## config.mk

```make
export PLATFORM = asap7
export DESIGN_NAME = seq_pattern_gen
export DESIGN_NICKNAME = d
export VERILOG_FILES = /design/src/rtl/seq_pattern_gen_pkg.sv /design/src/rtl/seq_pattern_gen_sync_edge.sv /design/src/rtl/seq_pattern_gen.sv
export SDC_FILE = /design/constraint.sdc
export NUM_CORES = 1
export LEC_CHECK = 0
export ABC_CLOCK_PERIOD_IN_PS = 632
export BUFFER_PORTS_ARGS = -buffer_cell BUFx2_ASAP7_75t_R
export CORE_UTILIZATION = 60
export CORNER = WC
export CTS_CLUSTER_DIAMETER = 15
export DETAILED_ROUTE_END_ITERATION = 7
export PLACE_DENSITY = 0.81
export SKIP_LAST_GASP = 1
export SYNTH_ARGS = -nofsm -noshare
export SYNTH_HDL_FRONTEND = slang
export SYNTH_SLANG_ARGS = --single-unit
```

## constraint.sdc

```tcl
# times in ps, capacitances in fF
create_clock -name sys_clk_in -period 632 [get_ports sys_clk_in]
set_input_delay 126.4 -clock sys_clk_in [delete_from_list [all_inputs] [get_ports sys_clk_in]]
set_output_delay 126.4 -clock sys_clk_in [all_outputs]
set_load 0.5 [all_outputs]
```

## src/rtl/seq_pattern_gen_pkg.sv

```systemverilog
// Shared types and constants for the sequence pattern generator.
//   state_e   : IDLE / RUN / DONE encodings
//   drive_t   : registered bundle driven toward the detector ({x2,x1}, valid, busy, done)
//   pat_entry : extracts table entry idx from the packed 2-bit-per-entry pattern
package seq_pattern_gen_pkg;

    localparam int unsigned IDX_W             = 3;
    localparam int unsigned ZCNT_W            = 8;
    localparam int unsigned CODE_W            = 2;
    localparam int unsigned PAT_W             = 16;
    localparam int unsigned DB_CYCLES_DEFAULT = 2_000_000;

    typedef enum logic [1:0] {
        ST_IDLE = 2'd0,
        ST_RUN  = 2'd1,
        ST_DONE = 2'd2
    } state_e;

    typedef struct packed {
        logic [CODE_W-1:0] code;
        logic              valid;
        logic              busy;
        logic              done;
    } drive_t;

    // Entry i occupies PATTERN[2i+1:2i] = {x2,x1}.
    function automatic logic [CODE_W-1:0] pat_entry(input logic [PAT_W-1:0] pat,
                                                    input logic [IDX_W-1:0] idx);
        return pat[{idx, 1'b0} +: CODE_W];
    endfunction

endpackage

```

## src/rtl/seq_pattern_gen_sync_edge.sv

```systemverilog
// 2-flop synchronizer, optional debounce and registered rising-edge pulse.
//   clk, rst_n : clock, async active-low reset
//   din        : asynchronous input level
//   pe         : one-clock pulse, 3 clocks after a din rise (plus DB_CYCLES when debounced)
// DEBOUNCE_EN is set by the top from the SEQ_GEN_DEBOUNCE_EN macro for the start input only.
module seq_pattern_gen_sync_edge
    import seq_pattern_gen_pkg::*;
#(
    parameter bit          DEBOUNCE_EN = 1'b0,
    parameter int unsigned DB_CYCLES   = DB_CYCLES_DEFAULT
) (
    input  logic clk,
    input  logic rst_n,
    input  logic din,
    output logic pe
);

    logic meta_q, meta_d;
    logic sync_q, sync_d;
    logic prev_q, prev_d;
    logic pe_q,   pe_d;
    logic lvl_c;

    generate
        if (DEBOUNCE_EN) begin : g_db
            localparam int unsigned CNT_W = (DB_CYCLES > 1) ? $clog2(DB_CYCLES) : 1;
            localparam logic [CNT_W-1:0] CNT_LAST = CNT_W'(DB_CYCLES - 1);

            logic [CNT_W-1:0] cnt_q, cnt_d;
            logic             lvl_q, lvl_d;

            // Level follows the synchronized input only after DB_CYCLES consecutive disagreeing samples.
            always_comb begin
                cnt_d = cnt_q;
                lvl_d = lvl_q;
                if (sync_q == lvl_q) begin
                    cnt_d = '0;
                end else if (cnt_q == CNT_LAST) begin
                    lvl_d = sync_q;
                    cnt_d = '0;
                end else begin
                    cnt_d = cnt_q + CNT_W'(1);
                end
            end

            always_ff @(posedge clk or negedge rst_n) begin
                if (!rst_n) begin
                    cnt_q <= '0;
                    lvl_q <= 1'b0;
                end else begin
                    cnt_q <= cnt_d;
                    lvl_q <= lvl_d;
                end
            end

            assign lvl_c = lvl_q;
        end else begin : g_nodb
            assign lvl_c = sync_q;
        end
    endgenerate

    // Synchronizer chain and edge detector on the (possibly debounced) level.
    always_comb begin
        meta_d = din;
        sync_d = meta_q;
        prev_d = lvl_c;
        pe_d   = lvl_c & ~prev_q;
    end

    always_ff @(posedge clk or negedge rst_n) begin
        if (!rst_n) begin
            meta_q <= 1'b0;
            sync_q <= 1'b0;
            prev_q <= 1'b0;
            pe_q   <= 1'b0;
        end else begin
            meta_q <= meta_d;
            sync_q <= sync_d;
            prev_q <= prev_d;
            pe_q   <= pe_d;
        end
    end

    assign pe = pe_q;

endmodule

```

## src/rtl/seq_pattern_gen.sv

```systemverilog
// Steps a programmable table of 2-bit codes onto (x2,x1) of a detector under test,
// one code per STEP_DIV clocks, and counts detector z rising edges during a run.
//   sys_clk_in, sys_rst_n : clock, async active-low reset (released synchronously)
//   start                 : raw button, rising edge starts / restarts a run
//   mode_loop             : 1 = wrap after last entry, 0 = single pass (sampled at each tick)
//   z_in                  : asynchronous detector output
//   x2, x1, valid         : driven code and its qualifier
//   busy, done            : RUN / DONE status
//   step_idx, z_count     : current table index, saturating z edge count
// Build option: SEQ_GEN_DEBOUNCE_EN debounces start over DB_CYCLES clocks.
module seq_pattern_gen
    import seq_pattern_gen_pkg::*;
#(
    parameter int unsigned      STEP_DIV  = 50_000_000,
    parameter int unsigned      DEPTH     = 8,
    parameter logic [PAT_W-1:0] PATTERN   = 16'h1B1B,
    parameter int unsigned      DB_CYCLES = DB_CYCLES_DEFAULT
) (
    input  logic              sys_clk_in,
    input  logic              sys_rst_n,
    input  logic              start,
    input  logic              mode_loop,
    input  logic              z_in,
    output logic              x2,
    output logic              x1,
    output logic              valid,
    output logic              busy,
    output logic              done,
    output logic [IDX_W-1:0]  step_idx,
    output logic [ZCNT_W-1:0] z_count
);

`ifdef SEQ_GEN_DEBOUNCE_EN
    localparam bit START_DB_EN = 1'b1;
`else
    localparam bit START_DB_EN = 1'b0;
`endif

    localparam int unsigned      PS_W     = $clog2(STEP_DIV);
    localparam logic [PS_W-1:0]  PS_LAST  = PS_W'(STEP_DIV - 1);
    localparam logic [IDX_W-1:0] IDX_LAST = IDX_W'(DEPTH - 1);

    // Reset synchronizer: assertion is immediate, release aligned to the clock.
    logic rst_meta_q, rst_sync_q;
    logic rst_n_i;

    always_ff @(posedge sys_clk_in or negedge sys_rst_n) begin
        if (!sys_rst_n) begin
            rst_meta_q <= 1'b0;
            rst_sync_q <= 1'b0;
        end else begin
            rst_meta_q <= 1'b1;
            rst_sync_q <= rst_meta_q;
        end
    end

    assign rst_n_i = rst_sync_q;

    logic start_pe;
    logic z_pe;

    seq_pattern_gen_sync_edge #(
        .DEBOUNCE_EN (START_DB_EN),
        .DB_CYCLES   (DB_CYCLES)
    ) u_start_edge (
        .clk   (sys_clk_in),
        .rst_n (rst_n_i),
        .din   (start),
        .pe    (start_pe)
    );

    seq_pattern_gen_sync_edge #(
        .DEBOUNCE_EN (1'b0),
        .DB_CYCLES   (DB_CYCLES)
    ) u_z_edge (
        .clk   (sys_clk_in),
        .rst_n (rst_n_i),
        .din   (z_in),
        .pe    (z_pe)
    );

    state_e            state_q, state_d;
    logic [PS_W-1:0]   ps_q,    ps_d;
    logic [IDX_W-1:0]  idx_q,   idx_d;
    logic [ZCNT_W-1:0] zcnt_q,  zcnt_d;
    drive_t            drv_q,   drv_d;
    logic              tick_c;
    logic [IDX_W-1:0]  idx_nxt_c;

    // Next-state: (re)start has priority over everything, including a tick.
    always_comb begin
        state_d   = state_q;
        ps_d      = ps_q;
        idx_d     = idx_q;
        zcnt_d    = zcnt_q;
        drv_d     = drv_q;
        tick_c    = (state_q == ST_RUN) && (ps_q == PS_LAST);
        idx_nxt_c = idx_q + IDX_W'(1);

        if (start_pe) begin
            state_d = ST_RUN;
            ps_d    = '0;
            idx_d   = '0;
            zcnt_d  = '0;
            drv_d   = '{code: pat_entry(PATTERN, '0), valid: 1'b1, busy: 1'b1, done: 1'b0};
        end else begin
            case (state_q)
                ST_RUN: begin
                    if (z_pe && (zcnt_q != {ZCNT_W{1'b1}})) begin
                        zcnt_d = zcnt_q + ZCNT_W'(1);
                    end
                    if (tick_c) begin
                        ps_d = '0;
                        if (idx_q != IDX_LAST) begin
                            idx_d      = idx_nxt_c;
                            drv_d.code = pat_entry(PATTERN, idx_nxt_c);
                        end else if (mode_loop) begin
                            idx_d      = '0;
                            drv_d.code = pat_entry(PATTERN, '0);
                        end else begin
                            // step_idx keeps the last index while in DONE
                            state_d = ST_DONE;
                            drv_d   = '{code: CODE_W'(0), valid: 1'b0, busy: 1'b0, done: 1'b1};
                        end
                    end else begin
                        ps_d = ps_q + PS_W'(1);
                    end
                end
                ST_IDLE, ST_DONE: begin
                end
                default: begin
                    state_d = ST_IDLE;
                end
            endcase
        end
    end

    always_ff @(posedge sys_clk_in or negedge rst_n_i) begin
        if (!rst_n_i) begin
            state_q <= ST_IDLE;
            ps_q    <= '0;
            idx_q   <= '0;
            zcnt_q  <= '0;
            drv_q   <= '0;
        end else begin
            state_q <= state_d;
            ps_q    <= ps_d;
            idx_q   <= idx_d;
            zcnt_q  <= zcnt_d;
            drv_q   <= drv_d;
        end
    end

    assign x2       = drv_q.code[1];
    assign x1       = drv_q.code[0];
    assign valid    = drv_q.valid;
    assign busy     = drv_q.busy;
    assign done     = drv_q.done;
    assign step_idx = idx_q;
    assign z_count  = zcnt_q;

endmodule

```

==> flow_metrics.tcl, run 1 <==
set metrics [dict create \
    avgSynthCellArea_um2 0.151 \
    ys_seq_area_frac 0.502 \
    htreeDepth 2 \
    gp_routability_congestion 0.587 \
    dr_wl_m4_um 53 \
    clock_latency_ps 91 \
    wire_per_inst_um 1.51 \
    dieArea_um2 103 \
    startpoint_type "register" \
    die_w_um 10.2 \
    cts_tree "built" \
    arrival_ps 610 \
    wl_um 601 \
    syn2layout_area_growth_pct 14.7 \
    p_per_area_nw_per_um2 2360 \
    postCtsSetupBuffers 0 \
    setup_viol_count_final 0 \
    path_cells "OR4x2, OR3x1, OR5x1, NOR2x1, OA21x2" \
    layout.nets 345 \
    outcome "finished, final reports clean" \
    numCtsBuffers 5 \
    worst_pin_slew_ps 221 \
    hpwlAfterDp_um 445 \
    synth_cell_types 36 \
    clockBufferDepth 2 \
    die_h_um 10.2 \
    ys_top_cells_by_area "DFFASRHQNx1 (50%), OR3x1 (4.8%), AND2x2 (4.4%), INVx1 (4.4%), XNOR2x2 (3.2%)" \
    wl_m3_um 295 \
    min_period_over_period 0.866 \
    synth_most_common_cell "DFFASRHQNx1" \
    ant_nets 0 \
    ios 21 \
    grt-ovfl-total 0 \
    leakagePower_nw 461 \
    layout_setup_ws_ps 84.7 \
    grt.total_usage 0.0773 \
    syn-cell-area_um2 40.0 \
    rsz0062_at_grt "false" \
    io_buffers 20 \
    seqCellArea_um2 20.1 \
    finalSetupTns_ps 0 \
    yosys_warnings 1 \
    ir_drop_uv 1010 \
    syn_inst 265 \
    grt_pass1_wl_um 1040 \
    clkSlewWorstSetupHoldPaths_ps 78 \
    wl_m2_um 237 \
    cp_slowest_stage_delay_ps 141 \
    yosysTopAreaCell "DFFASRHQNx1" \
    first_iter_violations 46 \
    crit_fanout 12 \
    cts_sinks 53 \
    grt_pass1_vias 2356 \
    max-slew-margin-rel 0.311 \
    skew_ps 12.9 \
    row_count 29 \
    async_flop_share 1.00 \
    grt_max_degree 36 \
    clockRootBuffer "BUFx2" \
    critPathSlowestCell "DFFASRHQNx1" \
    cp.required_ps 695 \
    synth_top_cell_area_share 0.502 \
    multi_input_area_um2 17.4 \
    final_max_slew_viol_count 0 \
    hold_viol_final 0 \
    min_period_ps 547 \
    hold_class "in -> reg" \
    drv_cap 0 \
    ys_seq_elements 53 \
    coreArea_um2 63.4 \
    cp-end-kind "register" \
    drc 0 \
    fillers 316 \
    yosys_most_used_dff "DFFASRHQNx1" \
    timing.fmax_mhz 1830 \
    yosys-top-cells-count "DFFASRHQNx1 (53), INVx1 (40), OR3x1 (22)" \
    path_class "reg -> reg" \
    viasPerCell 6.54 \
    diodes 0 \
    initial_utilization 0.631 \
    pre_cts_ws_ps 101 \
    vias 2609 \
    drtPass1Iterations 2 \
    drive_gt1_frac 0.293 \
]
## sequential cells by signal, summed over array words and instances (netlist names), 2 cells and up
register	cells
ps_q	26
state_q	2
step_idx	3
z_count	8
## layout make-up
| class | count | area share |
|---|---|---|
| multi-input cells | 162 | 0.379 |
| repair buffers | 24 | 0.0381 |
| clock inverters | 3 | 0.0111 |
| clock buffers | 5 | 0.00794 |
| tie cells | 54 | 0.0514 |
| well taps | 58 | 0.0368 |
| flip-flops and latches | 53 | 0.438 |
| inverters | 40 | 0.0384 |
## kinds of logic after synthesis
| logic type | share of synthesized area |
|---|---|
| other cells | 0.00109 |
| xor+xnor | 0.0689 |
| compound gates | 0.0900 |
| flops | 0.502 |
| simple gates | 0.275 |
| buf+inv | 0.0627 |
## critical path, delay by kind of cell (launching register included)
family             cells  cell delay (ps)
AOI/OAI and AO/OA      1               43
DFF                    1              141
and+or+nand+nor        4              335
## cell usage in the layout, fill, tap and decap left out, types with 2 or more instances in the layout
master	Yosys	routed
AND2x2	20	20
XNOR2x1	2	2
AND4x1	4	4
AO21x1	7	7
AOI21x1	3	3
DFFASRHQNx1	53	53
XNOR2x2	8	8
TIEHIx1	1	54
OA21x2	6	6
OAI21x1	6	6
OR5x1	5	5
AND3x2	3	3
OR4x2	8	8
NOR2x1	5	5
AO32x1	2	2
OR3x1	22	22
NOR3x1	5	5
BUFx2	7	29
OR4x1	7	7
NAND2x1	13	13
XOR2x2	7	7
INVx1	40	39
AND3x1	12	12
OR2x2	7	7
## where the power goes
part,switching [mW],internal [mW]
clock network,0.0261,0.00928
registers,0.00284,0.0538
logic,0.00817,0.00763
total,0.0371,0.0707
## routing by layer
layer | part of all wire | global-route usage
M6 | 0 | 0
M2 | 0.39 | 0.186
M4 | 0.088 | 0.0197
M5 | 0.025 | 0.0227
M7 | 0 | 0
M3 | 0.49 | 0.152
## metrics by stage
step	power, mW	utilization	std cells	hold slack, ps	instance area [um2]
global route	0.112	0.724	399	9.90	45.9
CTS	0.109	0.723	398	5.01	45.8
detailed placement	0.0743	0.709	390	67.7	45.0
floorplan	0.0717	-	318	67.2	42.3
finish	0.108	0.724	399	21.4	45.9
global placement	0.0741	0.709	390	67.4	45.0
## repair_timing
action / 4_1_cts / 5_1_grt
endpoints found under the hold margin: 0 / 2
hold buffers: 0 / 1
gates resized for setup: 0 / 0
## final timing paths
check | startpoint | end | slack [ps] | cells past startpoint
worst max-delay path | ps_q[12] | state_q[1] | 85 | 5
worst min-delay path | z_in | u_z_edge.meta_q | 21 | 1
worst max register to register | ps_q[12] | state_q[1] | 85 | 5
worst min register to register | u_z_edge.meta_q | u_z_edge.lvl_c | 64 | 1
max in group asynchronous | rst_n_i | ps_q[14] | 327 | 2
min in group asynchronous | sys_rst_n | rst_meta_q | 30 | 2
(Power assumes the default switching activity.)
==> run 2: changes to the inputs <==
- ABC_AREA: default -> 1
- CORE_UTILIZATION: 60 -> 61
- PLACE_DENSITY: 0.81 -> 0.82
==> run 2 against run 1 <==
  * Sequential power grew 15%
  * Worst setup slack gained 14 ps
  * Clock power grew 11%
  * Critical path type unchanged
  * Routed wire length grew 26%
  * Clock skew shrank 1.3 ps
  * Sequential share of layout area shrank 5.5 points
==> flow_metrics.tcl, run 2 <==
set metrics [dict create \
    avgSynthCellArea_um2 0.137 \
    yosys_warnings 1 \
    coreArea_um2 72.3 \
    reg2reg_depth 7 \
    ir_drop_uv 1220 \
    cts_tree "built" \
    min_period_ps 533 \
    ios 21 \
    viasPerCell 6.17 \
    cp.required_ps 692 \
    yosys-top-cells-count "INVx1 (55), NOR2x1 (54), DFFASRHQNx1 (53)" \
    dieArea_um2 115 \
    fillers 388 \
    ys_top_cells_by_area "DFFASRHQNx1 (43%), NOR2x1 (10%), NAND2x1 (7.2%), OAI21x1 (5.5%), INVx1 (5.2%)" \
    grt.total_usage 0.0883 \
    cts_sinks 53 \
    postLayoutCoreUtil 0.725 \
    rsz0062_at_grt "false" \
    diodes 0 \
    ant_nets 0 \
    grt-ovfl-total 0 \
    htreeDepth 2 \
    row_count 31 \
    cts_hold_buf 0 \
    synth_most_common_cell "INVx1" \
    postCtsSetupBuffers 0 \
    top_register "ps_q" \
    clock_latency_ps 92 \
    syn-cell-area_um2 46.3 \
    layout.nets 419 \
    cp-end-kind "register" \
    max-slew-margin-rel 0.388 \
    ys_seq_elements 53 \
    startpoint_type "register" \
    syn_inst 338 \
    yosysTopAreaCell "DFFASRHQNx1" \
    vias 2942 \
    die_h_um 10.7 \
    clockBufferDepth 2 \
    cts_resized 0 \
    crit_fanout 11 \
    drc 0 \
    arrival_ps 593 \
    first_iter_violations 71 \
    finalSetupTns_ps 0 \
    grt_max_degree 31 \
    numCtsBuffers 5 \
    ys_seq_area_frac 0.434 \
    p_per_area_nw_per_um2 2610 \
    hpwlAfterDp_um 596 \
    clkSlewWorstSetupHoldPaths_ps 76 \
    final_max_slew_viol_count 0 \
    drive_gt1_frac 0.178 \
    async_flop_share 1.00 \
    min_period_over_period 0.843 \
    outcome "finished, final reports clean" \
    setup_viol_count_final 0 \
    drtPass1Iterations 3 \
    drv_cap 0 \
    hold_class "in -> async" \
    final_cell_mix "INVx1 (54), NOR2x1 (54), TIEHIx1 (54), DFFASRHQNx1 (53), NAND2x1 (38)" \
    path_class "reg -> reg" \
    gp_routability_congestion 0.550 \
    worst_pin_slew_ps 196 \
    synth_top_cell_area_share 0.434 \
    wl_um 755 \
    timing.fmax_mhz 1880 \
    yosys_most_used_dff "DFFASRHQNx1" \
    grt_pass1_vias 2857 \
    synth_cell_types 30 \
    initial_utilization 0.640 \
    syn2layout_area_growth_pct 13.4 \
    largest_reg_flops 26 \
    skew_ps 11.6 \
    hold_viol_final 0 \
    io_buffers 20 \
    wire_per_inst_um 1.58 \
    clockRootBuffer "BUFx2" \
    leakagePower_nw 487 \
    die_w_um 10.7 \
    grt_pass1_wl_um 1290 \
]
-- run 2: cell types whose count changed in the layout (fill, tap and decap cells not counted), moves of 9 or more --
cell     delta
AOI21x1    +14
INVx1      +15
NAND2x1    +25
NAND3x1     +9
NOR2x1     +49
OAI21x1    +16
OR3x1      -14
-- run 2: cell type report --
| class | count | area [um2] | area share |
|---|---|---|---|
| clock buffers | 6 | 0.569 | 0.0108 |
| flip-flops and latches | 53 | 20.1 | 0.383 |
| repair buffers | 24 | 1.75 | 0.0334 |
| inverters | 57 | 2.54 | 0.0484 |
| clock inverters | 2 | 0.394 | 0.00751 |
| tie cells | 54 | 2.36 | 0.0450 |
| well taps | 62 | 1.81 | 0.0345 |
| multi-input cells | 219 | 22.9 | 0.437 |
-- run 2: worst max-delay path: stages (launching register included) --
cell	delay [ps]
DFFASRHQNx1	161
INVx1	67
NOR2x1	75
INVx2	62
NAND2x1	46
NOR2x1	31
AO21x1	41
AOI21x1	18
-- run 2: stage by stage --
stage	power [mW]	hold slack, ps	instance area, um2	cells	worst slack, ps
2_1_floorplan	0.0926	67.2	48.6	391	200
3_3_place_gp	0.0984	67.5	51.5	469	126
3_5_place_dp	0.0992	70.1	51.5	469	115
4_1_cts	0.137	7.09	52.4	477	102
5_1_grt	0.141	2.04	52.4	477	72.4
6_report	0.137	6.61	52.4	477	99.2
-- run 2: where the power goes --
part	switching [mW]	total, mW	leakage [nW]	internal, mW
Clock	0.0258	0.0392	11.9	0.0134
Combinational	0.0177	0.0321	366	0.0140
Sequential	0.00632	0.0654	110	0.0590
Total	0.0499	0.137	487	0.0863
-- run 2: per-layer routing --
layer  vias up  track usage  wire [um]
M6           0            0          0
M5           0       0.0169         13
M7           -            0          0
M4          19       0.0281         76
M3         153        0.187        393
M2        1614        0.198        272
M1        1156            -          -
-- run 2: final timing paths --
| path | slack (ps) | endpoint | start |
|---|---|---|---|
| min | 7 | rst_meta_q | sys_rst_n |
| min reg2reg | 67 | u_start_edge.lvl_c | u_start_edge.meta_q |
| max | 99 | ps_q[22] | u_start_edge.pe |
| max reg2reg | 99 | ps_q[22] | u_start_edge.pe |
| max in group asynchronous | 336 | ps_q[21] | rst_n_i |
| min in group sys_clk_in | 20 | u_start_edge.meta_q | start |
-- run 2: cells by family (layout without fill, tap and decap cells) --
kind of cell / Yosys count / in the layout / synth area share
xor+xnor: 5 / 5 / 0.0173
flops: 53 / 53 / 0.434
buf+inv: 65 / 89 / 0.0690
other cells: 1 / 54 / 0.000945
simple gates: 157 / 157 / 0.339
compound gates: 57 / 57 / 0.140
==> run 3: changes to the inputs <==
- ABC_AREA: 1 -> 0
- ABC_CLOCK_PERIOD_IN_PS: 632 -> 510
- CORE_UTILIZATION: 61 -> 60
- PLACE_DENSITY: 0.82 -> 0.81
- clock period: 632 -> 510 ps (I/O delays scaled with it)
==> run 3 against run 2 <==
  * Global-route usage is 0.39 points lower
  * Sequential power increased by 6.4%
  * Worst setup slack worse by 87 ps
  * Cell area down 9.3%
  * Combinational power is 24% lower
  * Fmax grew 7.0%
  * First-iteration DRC count down 9.9%
  * Cell count down 13%
  * Register-to-register slack worse by 87 ps
  * Critical path depth decreased by 2
  * Sequential share of layout area rose by 3.9 points
  * Flip-flop and latch count unchanged
  * Critical path type unchanged
  * Highest routed layer unchanged
==> flow_metrics.tcl, run 3 (synthesis gave the netlist of run 1 again) <==
set metrics [dict create \
    outcome "finished, final reports clean" \
    layout_setup_ws_ps 12.1 \
    fin_area_um2 47.6 \
    power.total_mw 0.141 \
    drc 0 \
    dp.cells 402 \
    numCtsBuffers 5 \
    netSwitchingFraction 0.355 \
    coreArea_um2 63.4 \
    layout_commonest_cell "TIEHIx1" \
    clock_latency_ps 94 \
    hold_class "in -> reg" \
    final_cell_count_no_fill 417 \
    switching_power_mw 0.0502 \
    largest_reg_flops 26 \
    wl_m3_um 354 \
    gp_routability_congestion 0.550 \
    viasPerCell 6.57 \
    r2r_end "state_q[1]" \
    combPwrFrac 0.172 \
    crit_fanout 6 \
    startpoint_type "register" \
    rsz0062_at_grt "false" \
    leakagePower_nw 487 \
    worst_pin_slew_ps 162 \
    p_clk_frac 0.335 \
    top_register "ps_q" \
    placed_area_um2 45.9 \
    layout.nets 363 \
    postLayoutCoreUtil 0.750 \
    final_cell_mix "TIEHIx1 (54), DFFASRHQNx1 (53), BUFx2 (44), INVx1 (39), OR3x1 (22)" \
    hold_end "u_z_edge.meta_q" \
    cp-end-kind "register" \
    grt-ovfl-total 0 \
    min_period_over_period 0.976 \
    grt_pass1_wl_um 1110 \
    hold_viol_final 0 \
    p_per_area_nw_per_um2 2970 \
    dieArea_um2 103 \
    p_int_mw 0.0906 \
    htreeDepth 2 \
    final_max_slew_viol_count 0 \
    setup_viol_count_final 0 \
    ios 21 \
    grt_max_degree 29 \
    cts_tree "built" \
    drtPass1Iterations 4 \
    row_count 29 \
    timing.fmax_mhz 2010 \
    first_iter_violations 64 \
    hold_depth 2 \
    finalSetupTns_ps 0 \
    arrival_ps 563 \
    clockBufferDepth 2 \
    max-slew-margin-rel 0.493 \
    drv_cap 0 \
    reg2reg_depth 5 \
    cts_sinks 53 \
    grt.total_usage 0.0844 \
    diodes 0 \
    hpwlAfterDp_um 484 \
    clockRootBuffer "BUFx2" \
    cp.required_ps 575 \
    wl_um 690 \
    min_period_ps 498 \
    vias 2741 \
    syn2layout_area_growth_pct 18.9 \
    seqPwrFrac 0.493 \
    ir_drop_uv 1220 \
    reg2reg_slack_ps 12 \
    skew_ps 13.2 \
    die_h_um 10.2 \
    clkSlewWorstSetupHoldPaths_ps 84 \
    worstHoldStart "z_in" \
    dr_wl_m4_um 67 \
    path_class "reg -> reg" \
    wire_per_inst_um 1.65 \
    pre_cts_ws_ps 6.43 \
    initial_utilization 0.631 \
    r2r_start "ps_q[0]" \
    die_w_um 10.2 \
    grt_pass1_vias 2440 \
    wl_m2_um 253 \
    fin_hold_ws_ps 17.4 \
    drive_gt1_frac 0.329 \
    ant_nets 0 \
    io_buffers 20 \
]
## run 3: repair_timing
item	in CTS	in global routing
gates resized for setup	1	0
gates cloned	0	1
hold buffers	4	0
pin swaps	0	1
setup endpoints to repair	3	5
setup buffers	0	2
hold endpoints to repair	4	0
## run 3: how the worst max path moves through the flow
stage / endpoint / start / depth (start not counted)
2_1_floorplan: state_q[1] / ps_q[12] / 6
3_3_place_gp: step_idx[2] / ps_q[2] / 5
3_5_place_dp: step_idx[2] / ps_q[2] / 5
4_1_cts: step_idx[2] / ps_q[2] / 5
5_1_grt: ps_q[16] / ps_q[0] / 5
6_report: state_q[1] / ps_q[0] / 5
## run 3: critical path, cell delays in order (launching register included)
cell and delay, ps:
DFFASRHQNx1 125, OR4x2 84, OR3x1 68, OR5x2 114
NOR2x1 37, OA21x2 40
## run 3: cell type report
type / count / area (um2)
clock buffers: 5 / 0.365
clock inverters: 3 / 0.773
fillers: 324 / 15.8
inverters: 40 / 1.76
multi-input cells: 163 / 17.5
flip-flops and latches: 53 / 20.1
well taps: 58 / 1.69
tie cells: 54 / 2.36
repair buffers: 41 / 3.02
## run 3: power by group through the flow
stage	Clock, mW	Sequential [mW]	Combinational (mW)
after floorplan	0	0.0718	0.0170
after global placement	0	0.0715	0.0212
after detailed placement	0	0.0716	0.0216
after CTS	0.0477	0.0696	0.0221
after global routing	0.0504	0.0699	0.0255
final	0.0474	0.0696	0.0243
## run 3: layer usage
metal	global-route usage	up-vias	part of all wire
M2	0.199	1529	0.37
M4	0.0214	16	0.097
M1	-	1020	-
M3	0.169	176	0.51
M6	0	0	0
M7	0	-	0
M5	0.0248	0	0.020
